## src/rtl/uart_reg_responder.sv

```systemverilog
// Serial register-access responder: parses W/R command frames from the
// UART receiver and answers through the transmitter. Optional macro: UART_TIMEOUT_EN.
module uart_reg_responder #(
  parameter int NREG           = 4,
  parameter int TIMEOUT_CYCLES = 20000
) (
  input  logic              hclk,
  input  logic              rst,
  input  logic [7:0]        rx_data,
  input  logic              rx_ready,
  output logic [7:0]        tx_data,
  output logic              tx_start,
  input  logic              tx_busy,
  output logic [8*NREG-1:0] regs,
  output logic              wr_strobe,
  output logic [7:0]        wr_addr,
  output logic              overrun
);

  localparam logic [2:0] S_IDLE = 3'd0;
  localparam logic [2:0] S_ADDR = 3'd1;
  localparam logic [2:0] S_DATA = 3'd2;
  localparam logic [2:0] S_REQ  = 3'd3;
  localparam logic [2:0] S_WAIT = 3'd4;

  localparam logic [7:0] C_W = 8'h57;
  localparam logic [7:0] C_R = 8'h52;
  localparam logic [7:0] C_K = 8'h4B;
  localparam logic [7:0] C_Q = 8'h3F;

  localparam logic [8:0] NREG9 = 9'(NREG);

  logic [2:0] r_state;
  logic       r_rx_q;
  logic       r_is_wr;
  logic [7:0] r_addr;
  logic [7:0] r_tx_data;
  logic       r_tx_start;
  logic       r_wr_strobe;
  logic [7:0] r_wr_addr;
  logic       r_overrun;
  logic [7:0] r_mem [NREG];

  logic       w_evt;
  logic       w_rx_ok;
  logic       w_addr_ok;
  logic       w_to_hit;
  logic [7:0] w_rd;

  assign w_evt     = rx_ready & ~r_rx_q;
  assign w_rx_ok   = {1'b0, rx_data} < NREG9;
  assign w_addr_ok = {1'b0, r_addr} < NREG9;

  always_comb begin
    w_rd = 8'h00;
    for (int i = 0; i < NREG; i++)
      if (rx_data == 8'(i)) w_rd = r_mem[i];
  end

`ifdef UART_TIMEOUT_EN
  logic [31:0] r_to_cnt;

  assign w_to_hit = (r_to_cnt == 32'(TIMEOUT_CYCLES - 1));

  // Runs only while a frame is partially received.
  always_ff @(posedge hclk or negedge rst) begin
    if (!rst) begin
      r_to_cnt <= '0;
    end else if (w_evt || !(r_state == S_ADDR || r_state == S_DATA)) begin
      r_to_cnt <= '0;
    end else begin
      r_to_cnt <= r_to_cnt + 32'd1;
    end
  end
`else
  logic w_unused_to;

  assign w_unused_to = (TIMEOUT_CYCLES != 0);
  assign w_to_hit    = 1'b0;
`endif

  always_ff @(posedge hclk or negedge rst) begin
    if (!rst) begin
      r_state     <= S_IDLE;
      r_rx_q      <= 1'b0;
      r_is_wr     <= 1'b0;
      r_addr      <= 8'h00;
      r_tx_data   <= 8'h00;
      r_tx_start  <= 1'b0;
      r_wr_strobe <= 1'b0;
      r_wr_addr   <= 8'h00;
      r_overrun   <= 1'b0;
      for (int i = 0; i < NREG; i++) r_mem[i] <= 8'h00;
    end else begin
      r_rx_q      <= rx_ready;
      r_wr_strobe <= 1'b0;
      case (r_state)
        S_IDLE: if (w_evt) begin
          if (rx_data == C_W || rx_data == C_R) begin
            r_is_wr <= (rx_data == C_W);
            r_state <= S_ADDR;
          end else begin
            r_tx_data  <= C_Q;
            r_tx_start <= 1'b1;
            r_state    <= S_REQ;
          end
        end
        S_ADDR: if (w_evt) begin
          r_addr <= rx_data;
          if (r_is_wr) begin
            r_state <= S_DATA;
          end else begin
            r_tx_data  <= w_rx_ok ? w_rd : C_Q;
            r_tx_start <= 1'b1;
            r_state    <= S_REQ;
          end
        end else if (w_to_hit) begin
          r_state <= S_IDLE;
        end
        S_DATA: if (w_evt) begin
          if (w_addr_ok) begin
            for (int i = 0; i < NREG; i++)
              if (r_addr == 8'(i)) r_mem[i] <= rx_data;
            r_wr_strobe <= 1'b1;
            r_wr_addr   <= r_addr;
            r_tx_data   <= C_K;
          end else begin
            r_tx_data <= C_Q;
          end
          r_tx_start <= 1'b1;
          r_state    <= S_REQ;
        end else if (w_to_hit) begin
          r_state <= S_IDLE;
        end
        S_REQ: begin
          if (w_evt) r_overrun <= 1'b1;
          if (tx_busy) begin
            r_tx_start <= 1'b0;
            r_state    <= S_WAIT;
          end
        end
        S_WAIT: begin
          if (w_evt) r_overrun <= 1'b1;
          if (!tx_busy) r_state <= S_IDLE;
        end
        default: r_state <= S_IDLE;
      endcase
    end
  end

  for (genvar g = 0; g < NREG; g++) begin : g_flat
    assign regs[8*g +: 8] = r_mem[g];
  end

  assign tx_data   = r_tx_data;
  assign tx_start  = r_tx_start;
  assign wr_strobe = r_wr_strobe;
  assign wr_addr   = r_wr_addr;
  assign overrun   = r_overrun;

endmodule

```

## config.mk

```make
export PLATFORM = ihp-sg13g2
export DESIGN_NAME = uart_reg_responder
export DESIGN_NICKNAME = d
export VERILOG_FILES = /design/src/rtl/uart_reg_responder.sv
export SDC_FILE = /design/constraint.sdc
export NUM_CORES = 1
export LEC_CHECK = 0
export BUFFER_PORTS_ARGS = -buffer_cell sg13g2_buf_2
export CAP_MARGIN = 20
export CORE_MARGIN = 24
export CORE_UTILIZATION = 49
export DETAILED_ROUTE_END_ITERATION = 8
export GPL_TIMING_DRIVEN = 0
export HOLD_SLACK_MARGIN = 0.02
export PLACE_DENSITY = 0.77
export SYNTH_ARGS = -nofsm -noshare
export SYNTH_HDL_FRONTEND = slang
export SYNTH_SLANG_ARGS = --single-unit
```

## constraint.sdc

```tcl
create_clock -name hclk -period 1.4 [get_ports hclk]
set_input_delay 0.42 -clock hclk [delete_from_list [all_inputs] [get_ports hclk]]
set_output_delay 0.42 -clock hclk [all_outputs]
set_load 0.005 [all_outputs]
```

==> impl_metrics.py, run 1 <==
metrics = {
    "die": {
        "die_h_um": 151,
        "rows": 26,
        "tapCellCount": 0,
        "dieArea_um2": 22900,
        "die_w_um": 151,
        "start_util": 0.517,
        "core-area_um2": 10100,
        "pin_count": 63,
    },
    "clock_network": {
        "clockRootBuffer": "buf_4",
        "ctsHoldBuffers": 0,
        "insertion_delay_ns": 0.33,
        "cts_made_buffers": 17,
        "cts.sinks": 64,
        "clk_pin_slew_ns": 0.03,
        "cts_tree": "built",
        "htreeDepth": 4,
        "clock_tree.buffer_depth": 2,
    },
    "grt": {
        "antenna_found_initial": 0,
        "grt_pass1_wl_um": 16200,
        "grt_pass1_vias": 2280,
        "grt_start_max_net_pins": 17,
        "grt_use_total": 0.0672,
        "overflow": 0,
    },
    "sta": {
        "fin_crit_sh": 0.957,
        "holdWs_ns": 0.201,
        "drv_fanout": 1,
        "slew-limit-headroom": 0.902,
        "period_needed_ns": 1.34,
        "rsz0062_at_grt": "true",
        "tightestPinTransition_ns": 0.246,
        "setup_viol": 0,
        "fmax_mhz": 746,
        "clock-skew-final_ns": 0.00771,
        "hold_violations": 0,
        "drv_slew": 0,
        "setup_ws_ns": 0.0602,
    },
    "drt": {
        "vias": 2107,
        "dr.pass1.iters": 4,
        "dr_wl_metal4_um": 267,
        "metal2_length_um": 5460,
        "drc": 0,
        "initialDrtViolationCount": 124,
        "wire_per_inst_um": 32.0,
        "ant_nets": 0,
        "dr_wl_metal3_um": 5030,
        "via_per_inst": 6.27,
        "wl_um": 10800,
    },
    "finish": {
        "areaGrowthSynthToFinish_pct": 24.3,
        "final_cells": 336,
        "final_cell_mix": "64 x dfrbpq_1, 61 x buf_2, 47 x mux2_1",
        "fin_nets": 350,
        "antenna_cells": 0,
        "drive_above_1_share": 0.289,
        "layout_commonest_cell": "dfrbpq_1",
        "final_util": 0.642,
    },
    "setup_path": {
        "slowest_delay_ns": 0.23,
        "cpMostUsedCell": "buf_8",
        "path_class": "reg -> reg",
        "startpoint_type": "flip-flop",
        "path_max_fanout": 8,
        "crit_chain": "nor4_2 -> and4_2 -> nand2_2 -> buf_8 -> inv_2 -> nand3b_1 -> buf_8 -> mux2_1",
        "crit_family": "simple AND/OR/NAND/NOR gates",
        "critical_path_buf_inv_count": 3,
        "cp.required_ns": 1.61,
        "crit_slowest_cell": "and4_2",
        "end_kind": "flip-flop",
        "cp.arrival_ns": 1.55,
    },
    "placed_design": {
        "placedCellCount": 311,
        "hpwl_um": 8180,
        "gp_congestion": 0.487,
        "pre_cts_slack_ns": -0.398,
        "numPortBuffers": 59,
    },
    "run_status": {
        "violations": "fanout limit",
        "status": "finished with violations",
    },
    "power_and_ir_drop": {
        "ir_drop_uv": 5180,
        "p_leak_nw": 272,
        "pwr_density_cell_nw_per_um2": 799,
        "p_total_mw": 5.18,
    },
    "yosys": {
        "synth.area.mux_share": 0.185,
        "ys_dominant_reg_cell": "dfrbpq_1",
        "synth_compound_area_frac": 0.0695,
        "synth_seq_area_share": 0.601,
        "synth_xor_xnor_area_share": 0.00278,
        "ys_seq_elements": 64,
        "ys.warnings.count": 1,
        "ys_types": 29,
        "netlist_area_um2": 5220,
        "synthCells": 232,
        "avgSynthCellArea_um2": 22.5,
        "yosys.area_share.simple": 0.113,
        "synth_comb_area_leader": "multiplexers",
        "synth_nets": 244,
    },
    "min_path": {
        "min_path_type": "in -> reg",
    },
    "flow_run": {
        "cap_violations": 0,
    },
}
## path summary, 6_finish.rpt
| kind | from | end | slack, ns | cells after the start |
|---|---|---|---|---|
| worst max-delay path | r_addr[7]$_DFFE_PN0P_ | regs[8]$_DFFE_PN0P_ | 0.06 | 8 |
| worst min-delay path | rx_ready | r_rx_q$_DFF_PN0_ | 0.20 | 1 |
| worst max register to register | r_addr[7]$_DFFE_PN0P_ | regs[8]$_DFFE_PN0P_ | 0.06 | 8 |
| worst min register to register | wr_addr[2]$_DFFE_PN0P_ | wr_addr[2]$_DFFE_PN0P_ | 0.27 | 1 |
| max in group asynchronous | rst | tx_data[6]$_DFFE_PN0P_ | 0.36 | 4 |
| min in group asynchronous | rst | wr_addr[3]$_DFFE_PN0P_ | 0.49 | 2 |
## what timing repair did
item,4_1_cts,5_1_grt
endpoints found under the setup margin,32,42
gates cloned,0,0
pin swaps,2,4
gates resized for setup,9,6
setup buffers,4,5
## cells in the mapped netlist (4+ instances only)
master | n | share of area
dfrbpq_1 | 64 | 0.60
mux2_1 | 47 | 0.16
a21oi_1 | 13 | 0.023
nor2_1 | 13 | 0.018
o21ai_1 | 10 | 0.017
and2_1 | 9 | 0.016
buf_1 | 8 | 0.011
nand2_1 | 8 | 0.011
inv_1 | 7 | 0.0073
nand2b_1 | 6 | 0.010
a221oi_1 | 5 | 0.014
buf_2 | 5 | 0.0087
a22oi_1 | 4 | 0.0083
nor3_1 | 4 | 0.0070
## per-layer routing
layer	up-vias	global-route usage	part of all wire
Metal1	1090	-	-
Metal2	973	0.164	0.51
Metal5	-	0	0
Metal3	44	0.111	0.47
Metal4	0	0	0.025
## layout make-up
cell class | count | area [um^2]
inverter | 8 | 45.4
sequential | 64 | 3140
buffer | 12 | 129
fill | 482 | 3610
multi-input combinational | 147 | 1950
timing repair buffer | 88 | 836
clock buffer | 17 | 392
## cells by family (layout without fill, tap and decap cells)
family,count (synthesis),count (layout)
AND/OR/NAND/NOR,61,61
buffers and inverters,21,125
XOR/XNOR,1,1
multiplexers,50,50
AO/OA/AOI/OAI,35,35
flip-flops,64,64
## power by group
part | total (mW) | switching (mW) | internal, mW
combinational | 0.758 | 0.338 | 0.420
clock | 1.33 | 0.475 | 0.858
sequential | 3.09 | 0.161 | 2.93
total | 5.18 | 0.974 | 4.21
## flip-flops by register name, indices dropped and copies added (netlist names)
| register | flops |
|---|---|
| overrun | 1 |
| r_addr | 8 |
| regs | 32 |
| wr_addr | 8 |
| r_state | 3 |
| tx_start | 1 |
| tx_data | 8 |
| r_is_wr | 1 |
| wr_strobe | 1 |
| r_rx_q | 1 |
## per-stage QoR
stage | setup TNS (ns) | instance area [um^2]
after global placement | -7.08 | 5760
after CTS | 0 | 6390
after floorplan | 0 | 5230
after detailed placement | -9.53 | 5910
final | 0 | 6480
after global routing | -0.00705 | 6480
Power figures use the tool's default switching activity.
==> run 2, diff against run 1 <==
--- a/config.mk
+++ b/config.mk
@@ -9,10 +9,12 @@
 export CAP_MARGIN = 20
 export CORE_MARGIN = 24
 export CORE_UTILIZATION = 49
+export CTS_BUF_LIST = sg13g2_buf_16
 export DETAILED_ROUTE_END_ITERATION = 8
 export GPL_TIMING_DRIVEN = 0
 export HOLD_SLACK_MARGIN = 0.02
 export PLACE_DENSITY = 0.77
+export SETUP_SLACK_MARGIN = 0.05
 export SYNTH_ARGS = -nofsm -noshare
 export SYNTH_HDL_FRONTEND = slang
 export SYNTH_SLANG_ARGS = --single-unit
==> impl_metrics.py, run 2 (same netlist as run 1, synthesis figures left out) <==
metrics = {
    "setup_path": {
        "worstSetupStartpoint": "r_state[0]$_DFFE_PN0P_",
        "r2r_end": "regs[5]$_DFFE_PN0P_",
        "path_max_fanout": 4,
        "end_kind": "flip-flop",
        "cp.required_ns": 1.49,
        "path_class": "reg -> reg",
        "crit_end": "regs[5]$_DFFE_PN0P_",
        "rrSetupSlack_ns": 0.09,
        "r2r_cells": 9,
        "r2r_start": "r_state[0]$_DFFE_PN0P_",
        "startpoint_type": "flip-flop",
        "cp.arrival_ns": 1.40,
    },
    "power_and_ir_drop": {
        "ir_drop_uv": 6760,
        "pwr_density_cell_nw_per_um2": 898,
        "p_leak_nw": 256,
        "p_total_mw": 6.27,
    },
    "die": {
        "dieArea_um2": 22900,
        "die_h_um": 151,
        "tapCellCount": 0,
        "pin_count": 63,
        "die_w_um": 151,
        "start_util": 0.517,
        "rows": 26,
        "core-area_um2": 10100,
    },
    "grt": {
        "overflow": 0,
        "grt_pass1_wl_um": 16600,
        "grt_pass1_vias": 2294,
        "antenna_found_initial": 0,
        "grt_start_max_net_pins": 17,
        "grt_use_total": 0.0692,
    },
    "drt": {
        "wl_um": 10900,
        "dr_wl_metal3_um": 5120,
        "drc": 0,
        "wire_per_inst_um": 31.3,
        "metal2_length_um": 5640,
        "via_per_inst": 6.13,
        "dr_wl_metal4_um": 122,
        "initialDrtViolationCount": 164,
        "vias": 2134,
        "ant_nets": 0,
        "top_layer_used": "Metal5",
        "dr.pass1.iters": 4,
    },
    "sta": {
        "slew-limit-headroom": 0.902,
        "period_needed_ns": 1.31,
        "rsz0062_at_grt": "true",
        "fin_crit_sh": 0.936,
        "clock-skew-final_ns": 0.00556,
        "holdWs_ns": 0.272,
        "setup_ws_ns": 0.0897,
        "drv_slew": 0,
        "drv_fanout": 1,
        "fmax_mhz": 763,
        "setup_viol": 0,
        "hold_violations": 0,
        "tightestPinTransition_ns": 0.246,
        "setup_tns_ns": 0,
    },
    "min_path": {
        "min_path_type": "reg -> reg",
    },
    "placed_design": {
        "hpwl_um": 8210,
        "numPortBuffers": 59,
        "gp_congestion": 0.490,
        "placedCellCount": 312,
        "pre_cts_slack_ns": -0.389,
    },
    "clock_network": {
        "clock_tree.buffer_depth": 2,
        "htreeDepth": 4,
        "clk_pin_slew_ns": 0.02,
        "clockRootBuffer": "buf_16",
        "insertion_delay_ns": 0.21,
        "cts_made_buffers": 17,
        "cts.sinks": 64,
        "ctsHoldBuffers": 0,
        "cts_tree": "built",
    },
    "finish": {
        "final_cells": 348,
        "drive_above_1_share": 0.313,
        "final_cell_mix": "69 x buf_2, 64 x dfrbpq_1, 47 x mux2_1",
        "antenna_cells": 0,
        "final.fill_count": 442,
        "areaGrowthSynthToFinish_pct": 33.7,
        "fin_nets": 362,
        "multi_input_area_um2": 1970,
        "largest_reg_flops": 32,
        "layout_commonest_cell": "buf_2",
        "ff_latch_area_um2": 3140,
    },
    "run_status": {
        "status": "finished with violations",
        "violations": "fanout limit",
    },
    "flow_run": {
        "cap_violations": 0,
    },
}
-- run 2: cell types whose count changed in the layout (fill, tap and decap cells not counted), moves of 4 or more --
cell,before,now
buf_16,0,17
buf_2,61,69
buf_1,30,34
buf_8,23,5
-- run 2: routing by layer --
| layer | vias to the layer above | global-route usage |
|---|---|---|
| Metal5 | - | 0 |
| Metal4 | 4 | 0 |
| Metal3 | 28 | 0.115 |
| Metal2 | 983 | 0.167 |
| Metal1 | 1119 | - |
-- run 2: where the power goes --
| part | total, mW | switching, mW | internal, mW |
|---|---|---|---|
| logic | 0.815 | 0.352 | 0.463 |
| registers | 3.08 | 0.150 | 2.93 |
| clock network | 2.37 | 0.621 | 1.75 |
-- run 2: through the flow --
stage               instance area [um^2]   util
floorplan                           5230      -
global placement                    5760  0.571
detailed placement                  5920  0.586
CTS                                 6800  0.673
global route                        6980  0.691
finish                              6980  0.691
-- run 2: area by class of cell --
| cell class | count | share of cell area |
|---|---|---|
| sequential | 64 | 0.449 |
| multi-input combinational | 147 | 0.283 |
| timing repair buffer | 99 | 0.132 |
| clock buffer | 17 | 0.111 |
| buffer | 13 | 0.0187 |
| inverter | 8 | 0.00702 |
-- run 2: how the worst min path moves through the flow --
stage	start	endpoint	slack (ns)	cells after the start
finish	wr_addr[2]$_DFFE_PN0P_	wr_addr[2]$_DFFE_PN0P_	0.27	1
global route	wr_addr[3]$_DFFE_PN0P_	wr_addr[3]$_DFFE_PN0P_	0.29	1
CTS	wr_addr[2]$_DFFE_PN0P_	wr_addr[2]$_DFFE_PN0P_	0.27	1
detailed placement	wr_addr[2]$_DFFE_PN0P_	wr_addr[2]$_DFFE_PN0P_	0.27	1
global placement	wr_addr[6]$_DFFE_PN0P_	wr_addr[6]$_DFFE_PN0P_	0.26	1
floorplan	wr_addr[2]$_DFFE_PN0P_	wr_addr[2]$_DFFE_PN0P_	0.26	1
-- run 2: worst max-delay path, stage by stage (launching register included) --
cell      delay (ns)
dfrbpq_1        0.16
buf_2           0.08
buf_8           0.08
nor2_2          0.04
and4_2          0.19
nand2_2         0.10
buf_8           0.11
nor3_2          0.12
buf_2           0.14
mux2_1          0.17
-- run 2: timing repair --
item	CTS	global route
endpoints found under the setup margin	37	43
pin swaps	3	5
hold endpoints to repair	0	0
setup buffers	6	13
gates resized for setup	12	14
